===== src/rtl/ask_demodulator.sv =====
// ASK demodulator: per-window peak envelope, level slicing and
// MSB-first serialisation of the recovered symbol for 2/4/8ASK.
module ask_demodulator #(
    parameter int SAMPLE_W   = 8,
    parameter int BIT_CYCLES = 5000,
    parameter int GUARD      = 100,
    parameter int FULL_SCALE = 200,
    parameter int OFFSET     = 0
) (
    input  logic                i_clk,
    input  logic                i_rst,
    input  logic [1:0]          i_mode,
    input  logic                i_sync,
    input  logic [SAMPLE_W-1:0] i_adc_in,
    output logic [2:0]          o_sym_out,
    output logic                o_sym_valid,
    output logic                o_bit_out,
    output logic                o_bit_valid,
    output logic [SAMPLE_W-1:0] o_peak_out
);

    localparam int CNT_W = $clog2(3 * BIT_CYCLES);

    typedef logic [CNT_W-1:0]  cnt_t;
    typedef logic [SAMPLE_W:0] thr_t;
    typedef enum logic {IDLE, ACQ} state_t;

    localparam cnt_t LAST1   = cnt_t'(BIT_CYCLES - 1);
    localparam cnt_t LAST2   = cnt_t'(2 * BIT_CYCLES - 1);
    localparam cnt_t LAST3   = cnt_t'(3 * BIT_CYCLES - 1);
    localparam cnt_t GUARD_C = cnt_t'(GUARD);
    localparam thr_t OFF_W   = thr_t'(OFFSET);
    localparam thr_t NONE    = '1;

    function automatic thr_t thr(input int l, input int j);
        int t;
        t = ((2 * j - 1) * FULL_SCALE) / (2 * (l - 1));
        if (t > (1 << (SAMPLE_W + 1)) - 1) t = (1 << (SAMPLE_W + 1)) - 1;
        return thr_t'(t);
    endfunction

    // Row = mode; unused slots can never be reached by a SAMPLE_W peak.
    localparam thr_t THR [4][7] = '{
        '{NONE, NONE, NONE, NONE, NONE, NONE, NONE},
        '{thr(2, 1), NONE, NONE, NONE, NONE, NONE, NONE},
        '{thr(4, 1), thr(4, 2), thr(4, 3), NONE, NONE, NONE, NONE},
        '{thr(8, 1), thr(8, 2), thr(8, 3), thr(8, 4),
          thr(8, 5), thr(8, 6), thr(8, 7)}
    };

    state_t              r_state;
    logic [1:0]          r_mode_q;
    cnt_t                r_cnt;
    logic [SAMPLE_W-1:0] r_peak;
    logic [1:0]          r_sh;
    logic [1:0]          r_sh_cnt;
    logic [2:0]          r_sym_out;
    logic                r_sym_valid;
    logic                r_bit_out;
    logic                r_bit_valid;
    logic [SAMPLE_W-1:0] r_peak_out;

    logic [SAMPLE_W:0]   w_diff;
    logic [SAMPLE_W-1:0] w_amp;
    logic [SAMPLE_W-1:0] w_final;
    logic [2:0]          w_level;
    cnt_t                w_last;
    logic                w_msb;
    logic [1:0]          w_sh;
    logic [1:0]          w_nsh;

    assign w_diff = {1'b0, i_adc_in} - OFF_W;
    assign w_amp  = w_diff[SAMPLE_W] ? '0 : w_diff[SAMPLE_W-1:0];

    always_comb begin
        if (r_cnt == GUARD_C)
            w_final = w_amp;
        else if (r_cnt > GUARD_C)
            w_final = (w_amp > r_peak) ? w_amp : r_peak;
        else
            w_final = r_peak;
    end

    always_comb begin
        w_level = '0;
        for (int j = 0; j < 7; j++)
            if ({1'b0, w_final} >= THR[r_mode_q][j])
                w_level = w_level + 3'd1;
    end

    always_comb begin
        w_last = LAST1;
        w_msb  = w_level[0];
        w_sh   = 2'b00;
        w_nsh  = 2'd0;
        case (r_mode_q)
            2'b10: begin
                w_last = LAST2;
                w_msb  = w_level[1];
                w_sh   = {w_level[0], 1'b0};
                w_nsh  = 2'd1;
            end
            2'b11: begin
                w_last = LAST3;
                w_msb  = w_level[2];
                w_sh   = w_level[1:0];
                w_nsh  = 2'd2;
            end
            default: ;
        endcase
    end

    always_ff @(posedge i_clk) begin
        if (i_rst) begin
            r_state     <= IDLE;
            r_mode_q    <= 2'b00;
            r_cnt       <= '0;
            r_peak      <= '0;
            r_sh        <= 2'b00;
            r_sh_cnt    <= 2'd0;
            r_sym_out   <= 3'd0;
            r_sym_valid <= 1'b0;
            r_bit_out   <= 1'b0;
            r_bit_valid <= 1'b0;
            r_peak_out  <= '0;
        end else begin
            r_mode_q    <= i_mode;
            r_sym_valid <= 1'b0;
            if (r_sh_cnt != 2'd0) begin
                r_bit_out   <= r_sh[1];
                r_sh        <= {r_sh[0], 1'b0};
                r_sh_cnt    <= r_sh_cnt - 2'd1;
                r_bit_valid <= 1'b1;
            end else begin
                r_bit_valid <= 1'b0;
            end

            if (i_mode == 2'b00) begin
                r_state     <= IDLE;
                r_cnt       <= '0;
                r_peak      <= '0;
                r_sh_cnt    <= 2'd0;
                r_sym_out   <= 3'd0;
                r_bit_out   <= 1'b0;
                r_bit_valid <= 1'b0;
                r_peak_out  <= '0;
            end else if (r_state == IDLE || i_mode != r_mode_q) begin
                // New or changed mode: restart the window, drop any bits
                r_state     <= ACQ;
                r_cnt       <= '0;
                r_peak      <= '0;
                r_sh_cnt    <= 2'd0;
                r_bit_valid <= 1'b0;
            end else if (i_sync) begin
                r_cnt  <= '0;
                r_peak <= '0;
            end else begin
                r_peak <= w_final;
                if (r_cnt == w_last) begin
                    r_cnt       <= '0;
                    r_sym_out   <= w_level;
                    r_peak_out  <= w_final;
                    r_sym_valid <= 1'b1;
                    r_bit_out   <= w_msb;
                    r_bit_valid <= 1'b1;
                    r_sh        <= w_sh;
                    r_sh_cnt    <= w_nsh;
                end else begin
                    r_cnt <= r_cnt + cnt_t'(1);
                end
            end
        end
    end

    assign o_sym_out   = r_sym_out;
    assign o_sym_valid = r_sym_valid;
    assign o_bit_out   = r_bit_out;
    assign o_bit_valid = r_bit_valid;
    assign o_peak_out  = r_peak_out;

endmodule


===== config.mk =====
export PLATFORM = ihp-sg13g2
export DESIGN_NAME = ask_demodulator
export DESIGN_NICKNAME = d
export VERILOG_FILES = /design/src/rtl/ask_demodulator.sv
export SDC_FILE = /design/constraint.sdc
export NUM_CORES = 1
export LEC_CHECK = 0
export BUFFER_PORTS_ARGS = -buffer_cell sg13g2_buf_2
export CORE_MARGIN = 20
export CORE_UTILIZATION = 54
export DETAILED_ROUTE_END_ITERATION = 10
export HOLD_SLACK_MARGIN = 0.03
export PLACE_DENSITY = 0.86
export SLEW_MARGIN = 25
export SYNTH_ARGS = -nofsm -noshare
export SYNTH_HDL_FRONTEND = slang
export SYNTH_SLANG_ARGS = --single-unit

===== constraint.sdc =====
create_clock -name i_clk -period 1.8 [get_ports i_clk]
set_input_delay 0.27 -clock i_clk [delete_from_list [all_inputs] [get_ports i_clk]]
set_output_delay 0.27 -clock i_clk [all_outputs]
set_load 0.01 [all_outputs]

==> results_dict.tcl, run 1 <==
set metrics [dict create \
    num_rows 24 \
    mostFrequentLayoutCells "79 x buf_1, 50 x nand2_1, 43 x tiehi" \
    power_mw 1.80 \
    tns_ps -1090 \
    worst_path_most_repeated_cell "a221oi_1" \
    drtPass1Iterations 4 \
    cp-end-kind "flop" \
    cts.sinks 43 \
    drc 0 \
    start_kind "flop" \
    critPathSlowestCell "dfrbpq_1" \
    utilization_pct 72.4 \
    fin_nets 506 \
    r2r_cells 14 \
    powerDensity_nw_per_um2 287 \
    hold_path_class "input port to flop" \
    cts_buffer_depth 2 \
    worst_slack_ps -271 \
    r2r_setup_slack_ps -270 \
    slew_headroom_pct 91.8 \
    critical_path.top_delay_family "compound AO/OA/AOI/OAI gates" \
    cts_max_level 3 \
    worstSkewPairLatency_ps 230 \
    diodes 0 \
    avgSynthCellArea_um2 14.9 \
    maxCapViolCount 0 \
    hold_violations 0 \
    synth-seq-area-share_pct 42.6 \
    synthTopCellsByArea "dfrbpq_1 43%, nand2_1 7.5%, mux2_1 5.5%, nor2_1 5.1%, xnor2_1 4.7%" \
    r2r_start "r_peak[4]$_SDFF_PP0_" \
    layout_commonest_cell "buf_1" \
    grt_pass1_vias 2732 \
    design_area_um2 6270 \
    die-area_um2 18400 \
    syn_inst 332 \
    cp_data_required_time_ps 1890 \
    slowest_delay_ps 200 \
    outcome "complete, but fails checks" \
    detail_route.vias_per_cell 5.68 \
    grt-ovfl-total 0 \
    dpl_cell_area_um2 5980 \
    grt_usage_pct 7.69 \
    clockRootBuffer "buf_4" \
    reg2reg_to "r_sh[0]$_SDFF_PP0_" \
    fmax_mhz 483 \
    synth_area_um2 4940 \
    grt_pass1_wl_um 16000 \
    vias 2818 \
    area.growth.synth_to_final_pct 26.8 \
    ys_warn_count 1 \
    path_clk_slew_ps 60 \
    fin_crit_ps 2070 \
    layout-drive-gt1-share_pct 12.3 \
    floorplan.initialDensity_pct 57.1 \
    rsz0062_at_grt "yes" \
    holdPathStages 2 \
    yosysTopAreaCell "dfrbpq_1" \
    critPathArrivalTime_ps 2160 \
    numPortBuffers 26 \
    path_max_fanout 7 \
    min_from "i_rst" \
    final.period_utilization_pct 115 \
    hpwlAfterDp_um 7860 \
    wl_um 10400 \
    yosys.area.top_type_share_pct 42.6 \
    drv_fanout 0 \
    coreArea_um2 8670 \
    crit_buf_inv 3 \
    ios 27 \
    vdd_ir_drop_max_mv 3.16 \
    worstHoldEndpoint "r_mode_q[1]$_SDFF_PP0_" \
    ys_ff_latch 43 \
    cts_tree "done" \
    final-max-slew-violation-count 0 \
    wl_per_cell_um 21.0 \
    die_width_um 136 \
    ant_nets 0 \
    tap_cells 0 \
    path_class "flop to flop" \
    synthDistinctLibCells 34 \
    finalSetupViolCount 6 \
    worstMarginPinSlew_ps 206 \
    cp_cell_sequence "buf_1, nand2b_1, a21oi_1, a221oi_1, o21ai_1, o21ai_1, buf_4, buf_1, mux2_1, a221oi_1, nor2_1, a221oi_1, a221oi_1, o21ai_1" \
    power_leakage_nw 176 \
    antenna_found_initial 0 \
    hold_buffers 0 \
    clock_skew_ps 12.6 \
    die_h_um 136 \
    place_congestion 0.470 \
    cts_inserted_buffers 9 \
    grt_start_max_net_pins 9 \
    violations "negative setup slack" \
    dr.first_iter.drc_count 215 \
]
-- kinds of logic (layout without fill, tap and decap cells) --
logic type,count (synthesis),in the layout,share of synthesized area (%)
simple gates,166,166,28.8
compound gates,56,56,11.6
flops,43,43,42.6
buf+inv,28,150,4.44
xor+xnor,22,22,6.46
mux,16,16,5.91
other cells,1,43,0.147
-- final cells by class --
type	instances	area, µm²
fill	425	2400
clock inverter	5	27.2
inverter	20	112
sequential	43	2110
clock buffer	9	131
multi-input combinational	260	2650
timing repair buffer	116	929
tie	43	312
-- report_power, final --
| group | internal [mW] | switching [mW] | total (mW) |
|---|---|---|---|
| clock | 0.193 | 0.231 | 0.423 |
| sequential | 1.29 | 0.00296 | 1.29 |
| combinational | 0.0305 | 0.0550 | 0.0855 |
| total | 1.51 | 0.289 | 1.80 |
-- routing by layer --
layer   GRT usage (%)  vias up  routed length, µm
Metal5              0        -                 38
Metal4          0.130        7                722
Metal3           11.4      123               4130
Metal2           20.3     1242               5500
Metal1              -     1446                  -
-- synthesized netlist by cell type (all sizes together) --
| cell | count |
|---|---|
| dfrbpq | 43 |
| and3 | 3 |
| and2 | 10 |
| nand3 | 12 |
| or2 | 10 |
| nor3 | 10 |
| mux2 | 16 |
| nor2b | 7 |
| nand3b | 4 |
| nor2 | 36 |
| and4 | 3 |
| a21o | 3 |
| nand2b | 10 |
| nand4 | 6 |
| a221oi | 9 |
| or4 | 1 |
| nand2 | 51 |
| a22oi | 3 |
| nor4 | 3 |
| xnor2 | 16 |
| tiehi | 1 |
| xor2 | 6 |
| a21oi | 23 |
| o21ai | 18 |
| buf | 8 |
| inv | 20 |
-- worst max-delay path by stage --
stage,slack (ps),endpoint,from,cells after the start
4_1_cts,-220,o_sym_out[0]$_SDFFE_PP0P_,r_cnt[9]$_SDFF_PP0_,12
2_1_floorplan,-60,o_sym_out[0]$_SDFFE_PP0P_,i_adc_in[4],12
6_report,-270,r_sh[0]$_SDFF_PP0_,r_peak[4]$_SDFF_PP0_,14
3_3_place_gp,-210,r_sh[0]$_SDFF_PP0_,i_adc_in[3],13
3_5_place_dp,-280,o_sym_out[0]$_SDFFE_PP0P_,i_adc_in[6],13
5_1_grt,-390,r_sh[0]$_SDFF_PP0_,r_peak[4]$_SDFF_PP0_,14
-- flip-flops by register name, summed over array words and instances, names as in the netlist --
signal,flops
o_sym_out,3
r_state,1
o_bit_valid,1
o_bit_out,1
r_cnt,14
r_sh_cnt,2
o_peak_out,8
r_mode_q,2
r_sh,2
r_peak,8
o_sym_valid,1
-- what timing repair did --
item                       4_1_cts  5_1_grt
resized for setup                0       16
pin swaps                        0       16
setup endpoints to repair        5       14
setup buffers                    1        9
-- metrics by stage --
stage	hold slack, ps	std cells	worst slack [ps]
floorplan	282	374	-55.6
global placement	286	474	-212
detailed placement	290	474	-282
CTS	172	489	-218
global route	164	496	-395
finish	187	496	-271
No activity file was read; power rests on OpenSTA's default activity.
==> run 2: changes to the inputs <==
Settings changed: REMOVE_ABC_BUFFERS set to 1.
==> run 2 against run 1 <==
The flow still finishes with violations (negative setup slack). Highest routed layer unchanged. Core utilization increased by 1.7 points. Critical path type unchanged. Maximum frequency is 0.21% higher. Largest power group unchanged. Sequential power hardly changed.
==> results_dict.tcl, run 2 (same netlist as run 1, synthesis figures left out) <==
set metrics [dict create \
    tap_cells 0 \
    wl_metal3_um 4040 \
    worstHoldEndpoint "r_mode_q[1]$_SDFF_PP0_" \
    min_from "i_rst" \
    hold_violations 0 \
    wl_per_cell_um 19.9 \
    layout_commonest_cell "buf_1" \
    path_class "flop to flop" \
    worst_slack_ps -267 \
    vdd_ir_drop_max_mv 3.39 \
    detail_route.vias_per_cell 5.55 \
    hpwlAfterDp_um 7560 \
    numPortBuffers 26 \
    drtPass1Iterations 4 \
    clockRootBuffer "buf_4" \
    path_clk_slew_ps 50 \
    slew_headroom_pct 90.3 \
    cp-end-kind "flop" \
    rsz0062_at_grt "yes" \
    cp_data_required_time_ps 1900 \
    reg2reg_to "r_sh[1]$_SDFF_PP0_" \
    drc 0 \
    wl_metal2_um 5220 \
    utilization_pct 74.1 \
    worstMarginPinSlew_ps 243 \
    place_congestion 0.470 \
    fin_crit_ps 2070 \
    grt_pass1_wl_um 16000 \
    cts_max_level 3 \
    powerDensity_nw_per_um2 280 \
    layout-drive-gt1-share_pct 13.9 \
    cts.sinks 43 \
    coreArea_um2 8670 \
    die_width_um 136 \
    final.period_utilization_pct 115 \
    fin_nets 513 \
    ios 27 \
    num_rows 24 \
    r2r_cells 16 \
    start_kind "flop" \
    holdPathStages 2 \
    path_max_fanout 7 \
    hold_path_class "input port to flop" \
    ant_nets 0 \
    grt-ovfl-total 0 \
    grt_usage_pct 7.78 \
    final-max-slew-violation-count 0 \
    outcome "complete, but fails checks" \
    clock_skew_ps 10.2 \
    largest-register "r_cnt" \
    area.growth.synth_to_final_pct 29.9 \
    maxCapViolCount 0 \
    vias 2794 \
    floorplan.initialDensity_pct 57.1 \
    r2r_start "r_cnt[9]$_SDFF_PP0_" \
    r2r_setup_slack_ps -270 \
    finalSetupViolCount 6 \
    violations "negative setup slack" \
    antenna_found_initial 0 \
    mostFrequentLayoutCells "84 x buf_1, 50 x nand2_1, 43 x tiehi" \
    dp_slack_ps -273 \
    cts_buffer_depth 2 \
    grt_pass1_vias 2732 \
    cts_inserted_buffers 9 \
    dr.first_iter.drc_count 222 \
    wl_metal4_um 741 \
    drv_fanout 0 \
    wl_um 10000 \
    grt_start_max_net_pins 9 \
    critPathArrivalTime_ps 2160 \
    hold_buffers 0 \
    die_h_um 136 \
    power_leakage_nw 172 \
    diodes 0 \
    die-area_um2 18400 \
    fmax_mhz 484 \
    largest_reg_flops 14 \
    worstSkewPairLatency_ps 240 \
    cts_tree "done" \
]
run 2: cell types whose count changed in the layout (fill, tap and decap cells not counted), sizes merged:
| cell | change |
|---|---|
| buf | +7 |
run 2: power breakdown:
part | internal (mW) | switching, mW | total [mW]
sequential | 1.29 | 0.00289 | 1.29
combinational | 0.0309 | 0.0545 | 0.0854
clock | 0.192 | 0.227 | 0.419
run 2: critical path: stages (launching register included):
cell and delay, ps:
dfrbpq_2 190, nor4_2 150, nand4_1 120, buf_2 110, or2_1 130, o21ai_1 50, o21ai_1 110, buf_8 110
buf_1 70, mux2_1 150, buf_2 120, a21o_1 90, nand3_1 100, a21oi_1 130, buf_1 110, nor4_2 40
a221oi_1 140
run 2: through the flow:
step	instances	hold WS, ps	setup TNS [ps]	area [µm²]	total power, mW
2_1_floorplan	366	282	-7140	5140	1.36
3_3_place_gp	478	284	-883	6040	1.39
3_5_place_dp	478	288	-1280	6040	1.39
4_1_cts	494	165	-694	6290	1.82
5_1_grt	503	158	-1980	6420	1.86
6_report	503	178	-1040	6420	1.80
run 2: layer usage:
layer   part of all wire [%]  GRT usage, %
Metal2                    52          20.5
Metal3                    40          11.4
Metal4                   7.4         0.337
Metal5                 0.080             0
run 2: how the worst max path moves through the flow:
stage,from,endpoint,cells after the start
final,r_cnt[9]$_SDFF_PP0_,r_sh[1]$_SDFF_PP0_,16
after global routing,r_cnt[9]$_SDFF_PP0_,r_sh[1]$_SDFF_PP0_,16
after CTS,r_cnt[9]$_SDFF_PP0_,r_sh[1]$_SDFF_PP0_,14
after detailed placement,i_adc_in[6],r_sh[1]$_SDFF_PP0_,16
after global placement,i_adc_in[7],r_sh[1]$_SDFF_PP0_,15
after floorplan,i_adc_in[6],o_sym_out[0]$_SDFFE_PP0P_,10
run 2: timing repair:
action,in CTS,in global routing
pin swaps,11,14
setup buffers,4,11
gates resized for setup,11,15
setup endpoints to repair,6,17
run 2: area by class of cell:
class	instances	area, µm²
clock buffers	9	131
clock inverters	5	27.2
fillers	409	2240
inverters	20	116
multi-input cells	260	2680
flip-flops and latches	43	2110
tie cells	43	312
repair buffers	123	1040
==> run 3: changes to the inputs <==
Settings changed: ABC_AREA set to 1, CORE_UTILIZATION 54 to 35, PLACE_DENSITY 0.86 to 0.62.
==> run 3 against run 2 <==
The flow still finishes with violations (negative setup slack). Largest cell class unchanged. Largest power group unchanged. Global-route usage decreased by 2.6 points. Highest routed layer is now Metal4. Sequential cell count unchanged. Maximum frequency increased by 7.6%. Clock power about the same. Power decreased by 0.91%. Area after synthesis decreased by 6.2%. Design area decreased by 4.8%. Routed wire length decreased by 10%.
==> results_dict.tcl, run 3 <==
set metrics [dict create \
    yosysTopAreaCell "dfrbpq_1" \
    fin_nets 524 \
    cp_data_required_time_ps 1910 \
    dpl_cell_area_um2 5720 \
    wl_um 8990 \
    antenna_found_initial 0 \
    maxCapViolCount 0 \
    path_class "flop to flop" \
    synth_flop_cell "dfrbpq_1" \
    violations "negative setup slack" \
    die_h_um 155 \
    cts.sinks 43 \
    numPortBuffers 26 \
    final.period_utilization_pct 107 \
    vdd_ir_drop_max_mv 7.76 \
    ios 27 \
    finalSetupViolCount 5 \
    slew_headroom_pct 91.0 \
    avgSynthCellArea_um2 13.2 \
    final-max-slew-violation-count 0 \
    critPathArrivalTime_ps 2030 \
    whs_ps 198 \
    worstMarginPinSlew_ps 225 \
    floorplan.initialDensity_pct 36.9 \
    synth_common_cells "64 x nand2_1, 59 x nor2_1, 43 x dfrbpq_1" \
    cts_max_level 3 \
    cp-end-kind "flop" \
    cp_cell_sequence "inv_2, nand2_1, nand2_2, nor2_2, nand2_2, nor3_1, nor2b_1, nand2_1, nand2_2, nand2_2, buf_1, nand2_2, o21ai_1, buf_8, inv_4, nor2b_1, nand2_1, nand3_1, nand2_2, buf_2, a21oi_2, inv_2, a21oi_2, a21oi_2" \
    design_area_um2 6110 \
    worst_slack_ps -121 \
    cts_tree "done" \
    grt_pass1_wl_um 14500 \
    largest_reg_flops 14 \
    wl_per_cell_um 17.5 \
    num_rows 29 \
    drv_fanout 0 \
    hold_path_class "input port to flop" \
    yosys.area.top_type_share_pct 45.4 \
    area.growth.synth_to_final_pct 31.8 \
    die-area_um2 24100 \
    ff_latch_area_um2 2110 \
    fillCellCount 807 \
    tap_cells 0 \
    fin_crit_ps 1920 \
    detail_route.vias_per_cell 4.96 \
    clockRootBuffer "buf_4" \
    power_leakage_nw 417 \
    critPathSlowestCell "dfrbpq_2" \
    coreArea_um2 12600 \
    ys_warn_count 1 \
    grt_usage_pct 5.22 \
    synthTopCellsByArea "dfrbpq_1 45%, nand2_1 10%, nor2_1 9.2%, o21ai_1 5.3%, inv_1 4.5%" \
    dr.first_iter.drc_count 69 \
    drc 0 \
    drtPass1Iterations 4 \
    power_mw 1.78 \
    largest-register "r_cnt" \
    path_clk_slew_ps 50 \
    rsz0062_at_grt "yes" \
    clock_skew_ps 8.01 \
    fmax_mhz 521 \
    syn_inst 351 \
    slowest_delay_ps 200 \
    grt_pass1_vias 2635 \
    diodes 0 \
    synthDistinctLibCells 27 \
    mostFrequentLayoutCells "78 x buf_1, 50 x nor2_1, 49 x nand2_1" \
    worst_path_most_repeated_cell "nand2_2" \
    r2r_cells 24 \
    multi_input_area_um2 2360 \
    vias 2551 \
    outcome "complete, but fails checks" \
    place_congestion 0.486 \
    synth.most_common_cell "nand2_1" \
    path_max_fanout 7 \
    start_kind "flop" \
    holdPathStages 2 \
    hold_buffers 0 \
    synth_area_um2 4640 \
    layout-drive-gt1-share_pct 20.6 \
    cts_inserted_buffers 9 \
    ant_nets 0 \
    grt_start_max_net_pins 9 \
    worstSkewPairLatency_ps 230 \
    layout_commonest_cell "buf_1" \
    powerDensity_nw_per_um2 292 \
    synth-seq-area-share_pct 45.4 \
    die_width_um 155 \
    hpwlAfterDp_um 7110 \
    cts_buffer_depth 2 \
    hold_violations 0 \
    ys_ff_latch 43 \
    grt-ovfl-total 0 \
]
==> run 3: cell types whose count changed after synthesis, moves of 5 or more <==
cell,delta
a221oi_1,-9
and2_1,-8
inv_1,+20
mux2_1,-15
nand2_1,+13
nand2_2,+14
nand2b_1,-7
nor2_1,+24
nor3_1,+7
o21ai_1,+9
or2_1,-10
xnor2_1,-12
xor2_1,-5
==> run 3: per-layer routing <==
metal   GRT usage [%]  vias to the layer above  wire length (µm)
Metal1              -                     1448                 -
Metal2           12.7                     1081              4780
Metal3           8.69                       22              3990
Metal4              0                        0               211
Metal5              0                        -                 0
==> run 3: timing repair <==
action | CTS | global route
setup buffers | 4 | 6
setup endpoints to repair | 5 | 15
gates resized for setup | 14 | 28
pin swaps | 9 | 3
==> run 3: kinds of logic (layout without fill, tap and decap cells) <==
| kind of cell | Yosys count | in the layout | synth area share (%) |
|---|---|---|---|
| AO/OA/AOI/OAI | 55 | 55 | 11.2 |
| XOR/XNOR | 5 | 5 | 1.56 |
| buffers and inverters | 49 | 170 | 6.30 |
| flip-flops | 43 | 43 | 45.4 |
| other | 1 | 43 | 0.156 |
| AND/OR/NAND/NOR | 198 | 198 | 35.4 |
==> run 3: cell type report <==
cell class	instances	share of cell area, %
clock inverter	5	0.445
clock buffer	9	2.14
multi-input combinational	258	38.6
tie	43	5.10
inverter	43	4.07
timing repair buffer	113	15.1
sequential	43	34.6
==> run 3: worst max-delay path, delay by kind of cell (launching register included) <==
family | cells | cell delay (ps)
buf+inv | 6 | 430
simple gates | 14 | 860
compound gates | 4 | 300
flops | 1 | 200
==> run 3: per-stage QoR <==
step                      setup TNS (ps)  util (%)  worst slack (ps)  cells
after detailed placement           -1050      45.5              -225    490
after CTS                           -248      47.3             -72.5    508
final                               -503      48.6              -121    514
after global routing               -1310      48.6              -277    514
after global placement              -886      45.5              -205    490
after floorplan                     -261         -              -107    387
==> run 3: final timing paths <==
| kind | from | end | slack (ps) |
|---|---|---|---|
| worst max register to register | r_peak[6]$_SDFF_PP0_ | o_bit_out$_SDFF_PP0_ | -120 |
| worst min register to register | r_cnt[0]$_SDFF_PP0_ | r_cnt[0]$_SDFF_PP0_ | 270 |
| worst max-delay path | r_peak[6]$_SDFF_PP0_ | o_bit_out$_SDFF_PP0_ | -120 |
| worst min-delay path | i_rst | r_sh[0]$_SDFF_PP0_ | 200 |
==> run 3: where the power goes <==
part	internal, mW	switching [mW]
clock	0.192	0.225
sequential	1.29	0.00298
combinational	0.0248	0.0451
